$ cat config.mk
export PLATFORM = asap7
export DESIGN_NAME = sdrc_col_burst_seq
export DESIGN_NICKNAME = d
export VERILOG_FILES = /design/src/rtl/sdrc_pkg.sv /design/src/rtl/sdrc_col_inc.sv /design/src/rtl/sdrc_col_burst_seq.sv
export SDC_FILE = /design/constraint.sdc
export NUM_CORES = 1
export LEC_CHECK = 0
export BUFFER_PORTS_ARGS = -buffer_cell BUFx2_ASAP7_75t_R
export CORE_UTILIZATION = 55
export CORNER = BC
export DETAILED_ROUTE_END_ITERATION = 6
export PLACE_DENSITY = 0.83
export SYNTH_ARGS = -nofsm -noshare
export SYNTH_HDL_FRONTEND = slang
export SYNTH_SLANG_ARGS = --single-unit
$ cat constraint.sdc
# times in ps, capacitances in fF
create_clock -name clk -period 380 [get_ports clk]
set_input_delay 76 -clock clk [delete_from_list [all_inputs] [get_ports clk]]
set_output_delay 76 -clock clk [all_outputs]
set_load 0.5 [all_outputs]
$ cat src/rtl/sdrc_pkg.sv
// Shared types and helpers for the SDRAM column-burst sequencer.
// State encoding, colbits codes and the column mask lookup.
package sdrc_pkg;

   typedef enum logic [1:0] {
      S_IDLE = 2'd0,
      S_RUN  = 2'd1,
      S_PAGE = 2'd2,
      S_DONE = 2'd3
   } state_t;

   localparam logic [1:0] COLBITS_8  = 2'b00;
   localparam logic [1:0] COLBITS_9  = 2'b01;
   localparam logic [1:0] COLBITS_10 = 2'b10;
   localparam logic [1:0] COLBITS_11 = 2'b11;

   function automatic logic [11:0] colmask(input logic [1:0] cb);
      logic [11:0] m;
      m = 12'h0ff;
      unique case (cb)
         COLBITS_8:  m = 12'h0ff;
         COLBITS_9:  m = 12'h1ff;
         COLBITS_10: m = 12'h3ff;
         COLBITS_11: m = 12'h7ff;
         default:    m = 12'h0ff;
      endcase
      return m;
   endfunction

endpackage

$ cat src/rtl/sdrc_col_inc.sv
// Column address incrementer for the next-beat path.
// Modulo-2^AW: the carry out of the top bit is dropped.
module sdrc_col_inc #(
   parameter int AW = 12
) (
   input  logic [AW-1:0] a,
   output logic [AW-1:0] y
);

   assign y = a + {{(AW-1){1'b0}}, 1'b1};

endmodule

$ cat src/rtl/sdrc_col_burst_seq.sv
// Column-address sequencer for one SDRAM read/write transfer.
// Steps the column per beat and parks in PAGE on a page wrap.
module sdrc_col_burst_seq #(
   parameter int AW = 12,
   parameter int LW = 8
) (
   input  logic          clk,
   input  logic          reset_n,
   input  logic [1:0]    cfg_colbits,
   input  logic          xfr_req,
   input  logic [AW-1:0] xfr_addr,
   input  logic [LW-1:0] xfr_len,
   input  logic          beat_en,
   input  logic          page_ack,
   input  logic          abort,
   output logic          xfr_ack,
   output logic          busy,
   output logic [AW-1:0] col_addr,
   output logic          last_beat,
   output logic          page_cross,
   output logic          xfr_done,
   output logic          xfr_aborted
);

   import sdrc_pkg::*;

   state_t        state;
   state_t        state_nxt;
   logic [AW-1:0] mask;
   logic [AW-1:0] col_inc;
   logic [AW-1:0] col_nxt;
   logic [LW-1:0] rem;
   logic [LW-1:0] rem_nxt;
   logic          rem_one;
   logic          at_wrap;

   assign mask    = AW'(colmask(cfg_colbits));
   assign rem_one = (rem == LW'(1));
   assign at_wrap = ((col_addr & mask) == mask);

   sdrc_col_inc #(.AW(AW)) u_inc (
      .a (col_addr),
      .y (col_inc)
   );

   always_ff @(posedge clk or negedge reset_n) begin
      if (!reset_n) begin
         state    <= S_IDLE;
         col_addr <= '0;
         rem      <= '0;
      end else begin
         state    <= state_nxt;
         col_addr <= col_nxt;
         rem      <= rem_nxt;
      end
   end

   // abort outranks beat_en and page_ack
   always_comb begin
      state_nxt = state;
      unique case (state)
         S_IDLE: begin
            if (xfr_req)
               state_nxt = (xfr_len == '0) ? S_DONE : S_RUN;
         end
         S_RUN: begin
            if (abort)
               state_nxt = S_IDLE;
            else if (beat_en && rem_one)
               state_nxt = S_DONE;
            else if (beat_en && at_wrap)
               state_nxt = S_PAGE;
         end
         S_PAGE: begin
            if (abort)
               state_nxt = S_IDLE;
            else if (page_ack)
               state_nxt = S_RUN;
         end
         S_DONE:  state_nxt = S_IDLE;
         default: state_nxt = S_IDLE;
      endcase
   end

   always_comb begin
      col_nxt = col_addr;
      rem_nxt = rem;
      unique case (state)
         S_IDLE: begin
            if (xfr_req) begin
               col_nxt = xfr_addr & mask;
               rem_nxt = xfr_len;
            end
         end
         S_RUN: begin
            if (abort) begin
               col_nxt = '0;
               rem_nxt = '0;
            end else if (beat_en) begin
               col_nxt = col_inc & mask;
               rem_nxt = rem - LW'(1);
            end
         end
         S_PAGE: begin
            if (abort) begin
               col_nxt = '0;
               rem_nxt = '0;
            end
         end
         default: begin
            col_nxt = col_addr;
            rem_nxt = rem;
         end
      endcase
   end

   always_comb begin
      xfr_ack     = 1'b0;
      busy        = (state != S_IDLE);
      last_beat   = 1'b0;
      page_cross  = 1'b0;
      xfr_done    = 1'b0;
      xfr_aborted = 1'b0;
      unique case (state)
         S_IDLE: xfr_ack = xfr_req & reset_n;
         S_RUN: begin
            last_beat   = rem_one;
            xfr_aborted = abort;
         end
         S_PAGE: begin
            page_cross  = 1'b1;
            xfr_aborted = abort;
         end
         S_DONE:  xfr_done = 1'b1;
         default: busy = 1'b0;
      endcase
   end

   a_colbits_static: assert property (
      @(posedge clk) disable iff (!reset_n)
      busy |-> $stable(cfg_colbits)
   ) else $error("cfg_colbits changed while busy");

endmodule

**Word level (Yosys, flattened, before mapping)**

Cells that the tools add are included.

- Add/sub/neg operators: 2
- Eq/ne operators: 13
- Multiplexer cells: 24
- Bitwise operators: 4
- Reductions and logical operators: 10

Operators with widths:

| cell | number |
|---|---|
| 2-to-1 mux 12 bit | 4 |
| case mux 12 bit (4 select lines) | 1 |
| bitwise AND 12 bit | 3 |
| case mux 12 bit (3 select lines) | 1 |
| 2-to-1 mux 8 bit | 4 |
| case mux 8 bit (3 select lines) | 1 |
| 2-to-1 mux 2 bit | 7 |
| adder 12 x 1 -> 12 bit, second input constant | 1 |
| equality test 12 bit | 1 |
| equality test 2 bit, second input constant | 4 |
| equality test 8 x 1 -> 1 bit, second input constant | 1 |
| logical NOT 8 bit | 1 |
| case mux 2 bit (4 select lines) | 1 |
| subtractor 8 x 1 -> 8 bit, second input constant | 1 |
| != test 3 bit, second input constant | 2 |
| 2-to-1 mux 1 bit | 5 |
| equality test 2 x 1 -> 1 bit, second input constant | 2 |
| logical NOT 2 bit | 2 |
| != test 2 bit, second input constant | 2 |
| != test 4 bit, second input constant | 1 |
| AND reduction 4 bit | 1 |
| AND reduction 3 bit | 1 |
| nonzero test 3 bit | 1 |
| logical AND 1 bit | 2 |
| other kinds (3) | 3 |

- Register bits: 22
- Input port bits: 28

**Logic depth before layout (Yosys ltp)**

Gate-level depths: netlist (run 1).

- Word-level depth: 9
- Mapped depth: 6
- Gate-level depth less buffers: 5

**By module**

A second synthesis (run 1) with hierarchy kept.

- Cells, all modules: 170
- Area, all modules: 23.926 sq um

Modules (own cells, without submodules):

| module | instances | cells each | area each (sq um) |
|---|---|---|---|
| sdrc_col_burst_seq | 1 | 147 | 20.733 |
| sdrc_col_inc | 1 | 23 | 3.193 |

**Least setup slack after synthesis (run 1)**

Ideal clock, no wire load.

- Path kind: in2reg
- From: in xfr_req
- To: reg rem[2]
- Library setup time: 15.7 ps
- Arrival: 186.6 ps
- Required time: 364.3 ps
- Path slack: 177.7 ps
- Stages: 5
- Cell sequence: INVx1 -> AOI221x1 -> BUFx6f -> OA21x2 -> OAI22x1

- Longest elaborated chain between the ends: 2

Ends and longest elaborated chain:

| item | RTL line | text |
|---|---|---|
| start: declaration | sdrc_col_burst_seq.sv:10 | `input logic xfr_req,` |
| != test 2 bit (no line) | n/a |  |
| AND reduction 4 bit (no line) | n/a |  |
| end signal: assignment | sdrc_col_burst_seq.sv:54 | `rem <= rem_nxt;` |
| end: declaration | sdrc_col_burst_seq.sv:32 | `logic [LW-1:0] rem;` |

Every way passes these cells.
A chain may end at the register's enable or synchronous reset.

**Final worst setup path (run 1)**

- From: reg state[1]
- To: out xfr_aborted

- Longest elaborated chain between the ends: 3
- Elaborated cells between the ends (all ways): 4
- Classes of those cells: eq/ne (2); mux (1); reduce/logical (1)

Ends and longest elaborated chain:

| item | RTL line | text |
|---|---|---|
| start: declaration | sdrc_col_burst_seq.sv:27 | `state_t state;` |
| start signal: assignment | sdrc_col_burst_seq.sv:52 | `state <= state_nxt;` |
| equality test 2 bit or equality test 2 x 1 -> 1 bit (tied branches) | sdrc_col_burst_seq.sv:124 | `unique case (state)` |
| OR reduction 2 bit (no line) * | n/a |  |
| 2-to-1 mux 1 bit * | sdrc_col_burst_seq.sv:124 |  |
| end: declaration | sdrc_col_burst_seq.sv:22 | `output logic xfr_aborted` |

Mark *: on every way between the ends. The rest lies on a longest branch, timed or not.

==> flow_summary.json, run 1 <==
{
  "run_status": "complete, no violations",
  "critPathMaxFanout": 20,
  "yosys-top-cells-area": "DFFASRHQNx1_ASAP7_75t_R 35%, AO22x1_ASAP7_75t_R 6.8%, AO32x1_ASAP7_75t_R 6.1%",
  "worst_slew_pin_slew_ps": 125,
  "iteration_count_of_the_initial_detailed_routing_pass": 3,
  "num_rows": 23,
  "dpl.cell_count": 271,
  "drt_drc_violations_left": 0,
  "power_density_mw_per_mm2": 21800,
  "hold_path.startpoint": "rem[5]$_DFFE_PN0P_",
  "finalNonFillerCells": 275,
  "netlist_area_um2": 23.0,
  "cts_tree": "built",
  "synth_top_area_share": 0.346,
  "minimum_clock_period_after_layout_ps": 276,
  "detailedRoute.firstIterationViolations": 54,
  "synth_cell_types": 37,
  "power.static_leakage_nw": 11.9,
  "fin_skew_ps": 3.26,
  "setup_total_negative_slack_ps": 0,
  "design.core.area_um2": 39.9,
  "hold_path.class": "flip-flop to flip-flop",
  "synth_largest_area_cell": "DFFASRHQNx1_ASAP7_75t_R",
  "cts.clk_slew.worst_paths_ps": 29,
  "insertedDiodeCount": 0,
  "layout_commonest_cell": "BUFx2_ASAP7_75t_R",
  "cap_viol_max_count": 0,
  "crit_path_start_kind": "flip-flop",
  "cts_htree_levels": 1,
  "finalWeightedCongestion": 0.509,
  "vdd_drop_max_mv": 6.02,
  "die_area_um2": 71.8,
  "route.m4.wl_um": 58,
  "reg2reg_depth": 5,
  "finalHoldViolCount": 0,
  "syn_avg_cell_area_um2": 0.132,
  "vias_in_the_first_global_route": 1839,
  "synth_async_sr_flop_share": 1.00,
  "cts_post_setup_buffers_inserted": 0,
  "overflow": 0,
  "relSlewSlack": 0.608,
  "num_vias": 1935,
  "floorplan.die.width_um": 8.47,
  "cts_made_buffers": 3,
  "top_achievable_clock_speed_mhz": 3620,
  "drt.antenna.violating_nets": 0,
  "r2r_slack_ps": 125,
  "final_cell_mix": "46 x BUFx2_ASAP7_75t_R, 23 x INVx1_ASAP7_75t_R, 21 x DFFASRHQNx1_ASAP7_75t_R, 21 x TIEHIx1_ASAP7_75t_R",
  "cp.required_ps": 304,
  "worst-endpoint-arrival_ps": 200,
  "launch_point_of_the_worst_reg_to_reg_path": "state[1]$_DFFE_PN0P_",
  "fillerInstances": 224,
  "ctsLongestPathBuffers": 2,
  "yosys_register_bits": 21,
  "die-height_um": 8.47,
  "slew_violations": 0,
  "route.final.wire_length_um": 492,
  "place.detailed.hpwl_um": 362,
  "ys_dominant_reg_cell": "DFFASRHQNx1_ASAP7_75t_R",
  "floorplan.io_pins": 46,
  "cts_hold_repair.buffers": 0,
  "global_route_wire_length_before_repair_um": 801,
  "timing_worst_setup_path_type": "flip-flop to output port",
  "setup_viol_count_final": 0,
  "clock_sink_count": 21,
  "r2r_end": "col_addr[6]$_DFFE_PN0P_",
  "wl_m2_um": 171,
  "register_cell_area_after_layout_um2": 7.96,
  "post_cts_resize_count": 0,
  "clk-insertion-delay-late_ps": 36,
  "multiInputGateArea_um2": 12.8,
  "synth.yosys.warnings": 1,
  "post_synth_inst_count": 174,
  "post_drt_via_cell_ratio": 7.04,
  "routed_wire_length_per_instance_um": 1.79,
  "floorplan.initialDensity": 0.577,
  "grt_start_max_net_pins": 23,
  "fin_crit_sh": 0.726,
  "areaGrowthSynthToFinish_pct": 20.9,
  "wl_m3_um": 240,
  "cts-root-buf": "BUFx2_ASAP7_75t_R",
  "synth.yosys.seq_area_share": 0.346,
  "finalNetCount": 258,
  "grt_usage": 0.0878,
  "hold_path_depth": 1,
  "layout-drive-gt1-share": 0.328,
  "crit_path_end_kind": "output port",
  "min_to": "rem[5]$_DFFE_PN0P_",
  "io_buffer_count": 43,
  "unrepaired_setup_endpoints_after_global_routing": "false"
}
-- kinds of logic (layout without fill, tap and decap cells) --
group / after synthesis / count (layout) / synth area share
AND/OR/NAND/NOR: 43 / 43 / 0.180
flip-flops: 21 / 21 / 0.346
AO/OA/AOI/OAI: 70 / 70 / 0.370
buffers and inverters: 37 / 72 / 0.0930
other: 2 / 22 / 0.00380
XOR/XNOR: 1 / 1 / 0.00696
-- stage by stage --
step	power, mW	area [um2]	worst slack, ps	hold WS [ps]	util
final	0.608	27.8	104	40.4	0.698
after CTS	0.607	27.8	105	40.3	0.698
after floorplan	0.500	23.9	178	36.4	-
after detailed placement	0.552	27.4	128	38.9	0.687
after global placement	0.548	27.4	130	38.3	0.687
after global routing	0.631	27.8	100	42.0	0.698
-- worst max-delay path, cell delays in order (launching register included) --
cell                     delay, ps
DFFASRHQNx1_ASAP7_75t_R         82
XNOR2x2_ASAP7_75t_R             54
NOR2x1_ASAP7_75t_R              12
BUFx2_ASAP7_75t_R               15
-- cell type report --
type | instances | share of cell area
multi-input combinational | 114 | 0.461
inverter | 24 | 0.0382
timing repair buffer | 44 | 0.116
tap | 46 | 0.0482
sequential | 21 | 0.286
clock buffer | 4 | 0.0162
tie | 22 | 0.0346
-- worst max path at each step --
stage                              endpoint                 start  cells past startpoint  slack (ps)
finish                          xfr_aborted  state[1]$_DFFE_PN0P_                      3         104
floorplan                rem[2]$_DFFE_PN0P_               xfr_req                      5         178
detailed placement  col_addr[8]$_DFFE_PN0P_                 abort                      6         128
global route                    xfr_aborted  state[1]$_DFFE_PN0P_                      3         100
CTS                             xfr_aborted  state[1]$_DFFE_PN0P_                      3         105
global placement    col_addr[6]$_DFFE_PN0P_                 abort                      6         130
-- Yosys cell counts (all sizes together), types with 5 or more instances --
master and n:
AO22 13, BUF 13, AND2 10, OA21 9, NOR2 6, AND4 6, AO21 11, DFFASRHQN 21
OR3 5, AND3 5, OAI21 8, INV 24, AO32 12
-- flip-flops by register name, indices dropped and copies added, names as in the netlist --
name      flops
col_addr     11
rem           8
state         2
-- metal layers --
| metal | up-vias | global-route usage | share of wire |
|---|---|---|---|
| M1 | 740 | - | - |
| M2 | 1021 | 0.196 | 0.35 |
| M3 | 145 | 0.177 | 0.49 |
| M4 | 29 | 0.0252 | 0.12 |
| M5 | 0 | 0.0290 | 0.043 |
| M6 | 0 | 0 | 0 |
| M7 | - | 0 | 0 |
-- power by group --
group / leakage [nW] / total, mW / internal [mW] / switching, mW
clock: 0.359 / 0.0563 / 0.0286 / 0.0276
combinational: 9.20 / 0.365 / 0.185 / 0.180
sequential: 2.34 / 0.186 / 0.132 / 0.0543
total: 11.9 / 0.608 / 0.345 / 0.262
Power figures use the tool's default switching activity.
==> run 2: changes to the inputs <==
- CORE_UTILIZATION: 55 -> 54
- PLACE_DENSITY: 0.83 -> 0.82
- clock period: 380 -> 260 ps (I/O delays scaled with it)
==> flow_summary.json, run 2 (synthesis gave the netlist of run 1 again) <==
{
  "floorplan.io_pins": 46,
  "cts_post_setup_buffers_inserted": 0,
  "finalNetCount": 261,
  "post_drt_via_cell_ratio": 7.12,
  "worst_path_largest_cell_delay_ps": 75,
  "hold_path.class": "primary input to flip-flop",
  "num_vias": 1978,
  "hold_slack_ps": 27.1,
  "vdd_drop_max_mv": 7.70,
  "reg2reg_depth": 4,
  "r2r_slack_ps": 47,
  "worst_slew_pin_slew_ps": 85.0,
  "cp_slowest_cell": "DFFASRHQNx1_ASAP7_75t_R",
  "dpl.cell_count": 274,
  "detailedRoute.firstIterationViolations": 44,
  "drt_drc_violations_left": 0,
  "crit_path_capture": "xfr_aborted",
  "place.detailed.hpwl_um": 381,
  "drt.antenna.violating_nets": 0,
  "setup_total_negative_slack_ps": 0,
  "floorplan.die.width_um": 8.53,
  "crit_path_start_kind": "flip-flop",
  "setup.worst_path.start": "state[1]$_DFFE_PN0P_",
  "crit_path_end_kind": "output port",
  "cts-root-buf": "BUFx2_ASAP7_75t_R",
  "power.static_leakage_nw": 12.1,
  "launch_point_of_the_worst_reg_to_reg_path": "state[1]$_DFFE_PN0P_",
  "grt_usage": 0.0915,
  "routed_wire_length_per_instance_um": 1.82,
  "layout-drive-gt1-share": 0.336,
  "floorplan.initialDensity": 0.572,
  "path_cells": "XNOR2x2, NOR2x1, BUFx2",
  "cts_made_buffers": 3,
  "die_area_um2": 72.8,
  "global_route_wire_length_before_repair_um": 831,
  "fin_skew_ps": 3.21,
  "finalNonFillerCells": 278,
  "dp_worst_setup_slack_ps": 53.4,
  "worst-endpoint-arrival_ps": 192,
  "grt_start_max_net_pins": 26,
  "fin_crit_sh": 0.938,
  "route.final.wire_length_um": 507,
  "design_area_um2": 28.1,
  "cap_viol_max_count": 0,
  "r2r_end": "col_addr[0]$_DFFE_PN0P_",
  "cts_htree_levels": 1,
  "power_density_mw_per_mm2": 31700,
  "insertedDiodeCount": 0,
  "clk-insertion-delay-late_ps": 36,
  "num_rows": 23,
  "design.core.area_um2": 40.2,
  "cts_hold_repair.buffers": 0,
  "post_cts_resize_count": 0,
  "ctsLongestPathBuffers": 2,
  "io_buffer_count": 43,
  "cts.clk_slew.worst_paths_ps": 29,
  "final_worst_setup_slack_ps": 16.2,
  "unrepaired_setup_endpoints_after_global_routing": "false",
  "slew_violations": 0,
  "overflow": 0,
  "finalWeightedCongestion": 0.523,
  "top_achievable_clock_speed_mhz": 4100,
  "relSlewSlack": 0.734,
  "layout.core_utilization": 0.699,
  "minimum_clock_period_after_layout_ps": 244,
  "timing_worst_setup_path_type": "flip-flop to output port",
  "clock_sink_count": 21,
  "register_ranked_first_by_flip_flop_count": "col_addr",
  "die-height_um": 8.53,
  "layout_commonest_cell": "BUFx2_ASAP7_75t_R",
  "cp.required_ps": 208,
  "iteration_count_of_the_initial_detailed_routing_pass": 4,
  "vias_in_the_first_global_route": 1842,
  "areaGrowthSynthToFinish_pct": 22.0,
  "setup_viol_count_final": 0,
  "cts_tree": "built",
  "max_reg_flops": 11,
  "post_dp_cell_area_um2": 27.7,
  "largest_registers": "col_addr (11), rem (8), state (2)",
  "final_cell_mix": "46 x BUFx2_ASAP7_75t_R, 23 x INVx1_ASAP7_75t_R, 21 x DFFASRHQNx1_ASAP7_75t_R, 21 x TIEHIx1_ASAP7_75t_R",
  "report.power.total_mw": 0.892,
  "critPathMaxFanout": 20,
  "run_status": "complete, no violations",
  "finalHoldViolCount": 0
}
==> run 2: worst min path at each step <==
stage | slack [ps] | depth (start not counted) | start | endpoint
6_report | 27 | 3 | xfr_len[3] | rem[3]$_DFFE_PN0P_
5_1_grt | 26 | 3 | xfr_len[3] | rem[3]$_DFFE_PN0P_
4_1_cts | 27 | 3 | xfr_len[3] | rem[3]$_DFFE_PN0P_
3_5_place_dp | 40 | 1 | rem[5]$_DFFE_PN0P_ | rem[5]$_DFFE_PN0P_
3_3_place_gp | 38 | 1 | rem[5]$_DFFE_PN0P_ | rem[5]$_DFFE_PN0P_
2_1_floorplan | 35 | 0 | reset_n | col_addr[0]$_DFFE_PN0P_
==> run 2: final cells by class <==
class	instances	area (um2)
Timing Repair Buffer	47	3.48
Clock buffer	4	0.452
Tap cell	46	1.34
Tie cell	22	0.962
Multi-Input combinational cell	114	12.8
Inverter	24	1.06
Fill cell	223	12.1
Sequential cell	21	7.96
==> run 2: power breakdown <==
group / internal (mW) / total (mW) / switching, mW
Clock: 0.0419 / 0.0829 / 0.0410
Combinational: 0.270 / 0.539 / 0.269
Sequential: 0.193 / 0.270 / 0.0776
Total: 0.505 / 0.892 / 0.387
==> run 2: routing by layer <==
| layer | vias to the layer above | wire, um | global-route usage |
|---|---|---|---|
| M1 | 746 | - | - |
| M2 | 1045 | 174 | 0.211 |
| M3 | 163 | 246 | 0.181 |
| M4 | 24 | 66 | 0.0242 |
| M5 | 0 | 20 | 0.0310 |
| M6 | 0 | 0 | 0 |
| M7 | - | 0 | 0 |
==> run 2: critical path: cells and delay by family, from the launching register on <==
kind / cells / cell delay, ps
xor+xnor: 1 / 53
buf+inv: 1 / 15
flops: 1 / 75
simple gates: 1 / 12
==> run 3: changes to the inputs <==
- CORE_UTILIZATION: 54 -> 40
- PLACE_DENSITY: 0.82 -> not set
==> flow_summary.json, run 3 (synthesis gave the netlist of run 1 again) <==
{
  "cap_viol_max_count": 0,
  "layout-drive-gt1-share": 0.336,
  "power_frac_comb": 0.604,
  "r2r_slack_ps": 44,
  "relSlewSlack": 0.737,
  "die-height_um": 9.59,
  "critPathMaxFanout": 20,
  "grt_start_max_net_pins": 26,
  "max_reg_flops": 11,
  "netSwitchingPower_mw": 0.387,
  "register_ranked_first_by_flip_flop_count": "col_addr",
  "io_buffer_count": 43,
  "grt_usage": 0.0715,
  "cts-root-buf": "BUFx2_ASAP7_75t_R",
  "route.final.wire_length_um": 530,
  "route.m4.wl_um": 39,
  "areaGrowthSynthToFinish_pct": 23.0,
  "cts_post_setup_buffers_inserted": 0,
  "insertedDiodeCount": 0,
  "drt_drc_violations_left": 0,
  "post_drt_via_cell_ratio": 6.98,
  "detailedRoute.firstIterationViolations": 62,
  "clock_sink_count": 21,
  "crit_path_end_kind": "output port",
  "num_vias": 1997,
  "fin_skew_ps": 2.94,
  "final_cell_mix": "46 x BUFx2_ASAP7_75t_R, 23 x INVx1_ASAP7_75t_R, 21 x DFFASRHQNx1_ASAP7_75t_R, 21 x TIEHIx1_ASAP7_75t_R",
  "route.top_layer_used": "M5",
  "hold_slack_ps": 27.3,
  "power.static_leakage_nw": 12.1,
  "finalNetCount": 261,
  "iteration_count_of_the_initial_detailed_routing_pass": 4,
  "routed_wire_length_per_instance_um": 1.85,
  "place.detailed.hpwl_um": 384,
  "num_rows": 27,
  "largest_registers": "col_addr (11), rem (8), state (2)",
  "layout.core_utilization": 0.514,
  "finalWeightedCongestion": 0.522,
  "floorplan.initialDensity": 0.418,
  "drt.antenna.violating_nets": 0,
  "crit_path_start_kind": "flip-flop",
  "ctsLongestPathBuffers": 2,
  "worst_slew_pin_slew_ps": 84.1,
  "slew_violations": 0,
  "vdd_drop_max_mv": 4.89,
  "die_area_um2": 91.9,
  "design.core.area_um2": 55.1,
  "share_seq_of_total_power": 0.303,
  "top_achievable_clock_speed_mhz": 4090,
  "floorplan.die.width_um": 9.59,
  "cts_made_buffers": 3,
  "power.internal_mw": 0.505,
  "cts_tree": "built",
  "hold_path.class": "primary input to flip-flop",
  "wl_m2_um": 221,
  "global_route_wire_length_before_repair_um": 829,
  "clk-insertion-delay-late_ps": 36,
  "run_status": "complete, no violations",
  "power_density_mw_per_mm2": 31500,
  "fin_crit_sh": 0.940,
  "post_cts_resize_count": 0,
  "wl_m3_um": 246,
  "power.clock.fraction": 0.093,
  "cts.clk_slew.worst_paths_ps": 29,
  "minimum_clock_period_after_layout_ps": 244,
  "fillerInstances": 345,
  "setup_viol_count_final": 0,
  "cp.required_ps": 208,
  "cts_htree_levels": 1,
  "floorplan.io_pins": 46,
  "cts_hold_repair.buffers": 0,
  "timing_worst_setup_path_type": "flip-flop to output port",
  "worst-endpoint-arrival_ps": 192,
  "vias_in_the_first_global_route": 1797,
  "setup_total_negative_slack_ps": 0,
  "finalHoldViolCount": 0,
  "layout_commonest_cell": "BUFx2_ASAP7_75t_R",
  "unrepaired_setup_endpoints_after_global_routing": "false",
  "overflow": 0,
  "swShare": 0.434
}
-- run 3: power groups by stage --
stage / Clock (mW) / Combinational [mW] / Sequential (mW)
2_1_floorplan: 0 / 0.478 / 0.253
3_3_place_gp: 0 / 0.537 / 0.273
3_5_place_dp: 0 / 0.538 / 0.273
4_1_cts: 0.0835 / 0.539 / 0.269
5_1_grt: 0.0862 / 0.564 / 0.275
6_report: 0.0826 / 0.539 / 0.271
-- run 3: critical path: stages, from the launching register on --
cell and delay [ps]:
DFFASRHQNx1_ASAP7_75t_R 75, XNOR2x2_ASAP7_75t_R 52, NOR2x1_ASAP7_75t_R 12, BUFx2_ASAP7_75t_R 15
-- run 3: final timing paths --
kind / start / end / cells after the start
hold reg to reg: rem[5]$_DFFE_PN0P_ / rem[5]$_DFFE_PN0P_ / 1
setup / recovery: state[1]$_DFFE_PN0P_ / xfr_aborted / 3
min in group asynchronous: reset_n / col_addr[10]$_DFFE_PN0P_ / 2
setup reg to reg: state[1]$_DFFE_PN0P_ / col_addr[0]$_DFFE_PN0P_ / 4
hold / removal: xfr_len[2] / rem[2]$_DFFE_PN0P_ / 3
max in group asynchronous: reset_n / col_addr[5]$_DFFE_PN0P_ / 2
-- run 3: final cells by class --
type	count	area [um2]	share of cell area
inverters	24	1.06	0.0376
flip-flops and latches	21	7.96	0.281
multi-input cells	114	12.8	0.453
clock buffers	4	0.452	0.0159
well taps	54	1.57	0.0556
repair buffers	47	3.48	0.123
tie cells	22	0.962	0.0340
-- run 3: metal layers --
metal,vias up,track usage
M3,93,0.139
M6,0,0
M1,746,-
M7,-,0
M5,0,0.0224
M2,1131,0.171
M4,27,0.0169
-- run 3: per-stage QoR --
stage / power (mW) / instance area [um2] / setup WS [ps] / instances
after floorplan: 0.731 / 23.9 / 72.1 / 194
after global placement: 0.810 / 27.9 / 52.3 / 282
after detailed placement: 0.811 / 27.9 / 51.8 / 282
after CTS: 0.892 / 28.3 / 15.3 / 286
after global routing: 0.925 / 28.3 / 12.3 / 286
final: 0.892 / 28.3 / 15.6 / 286
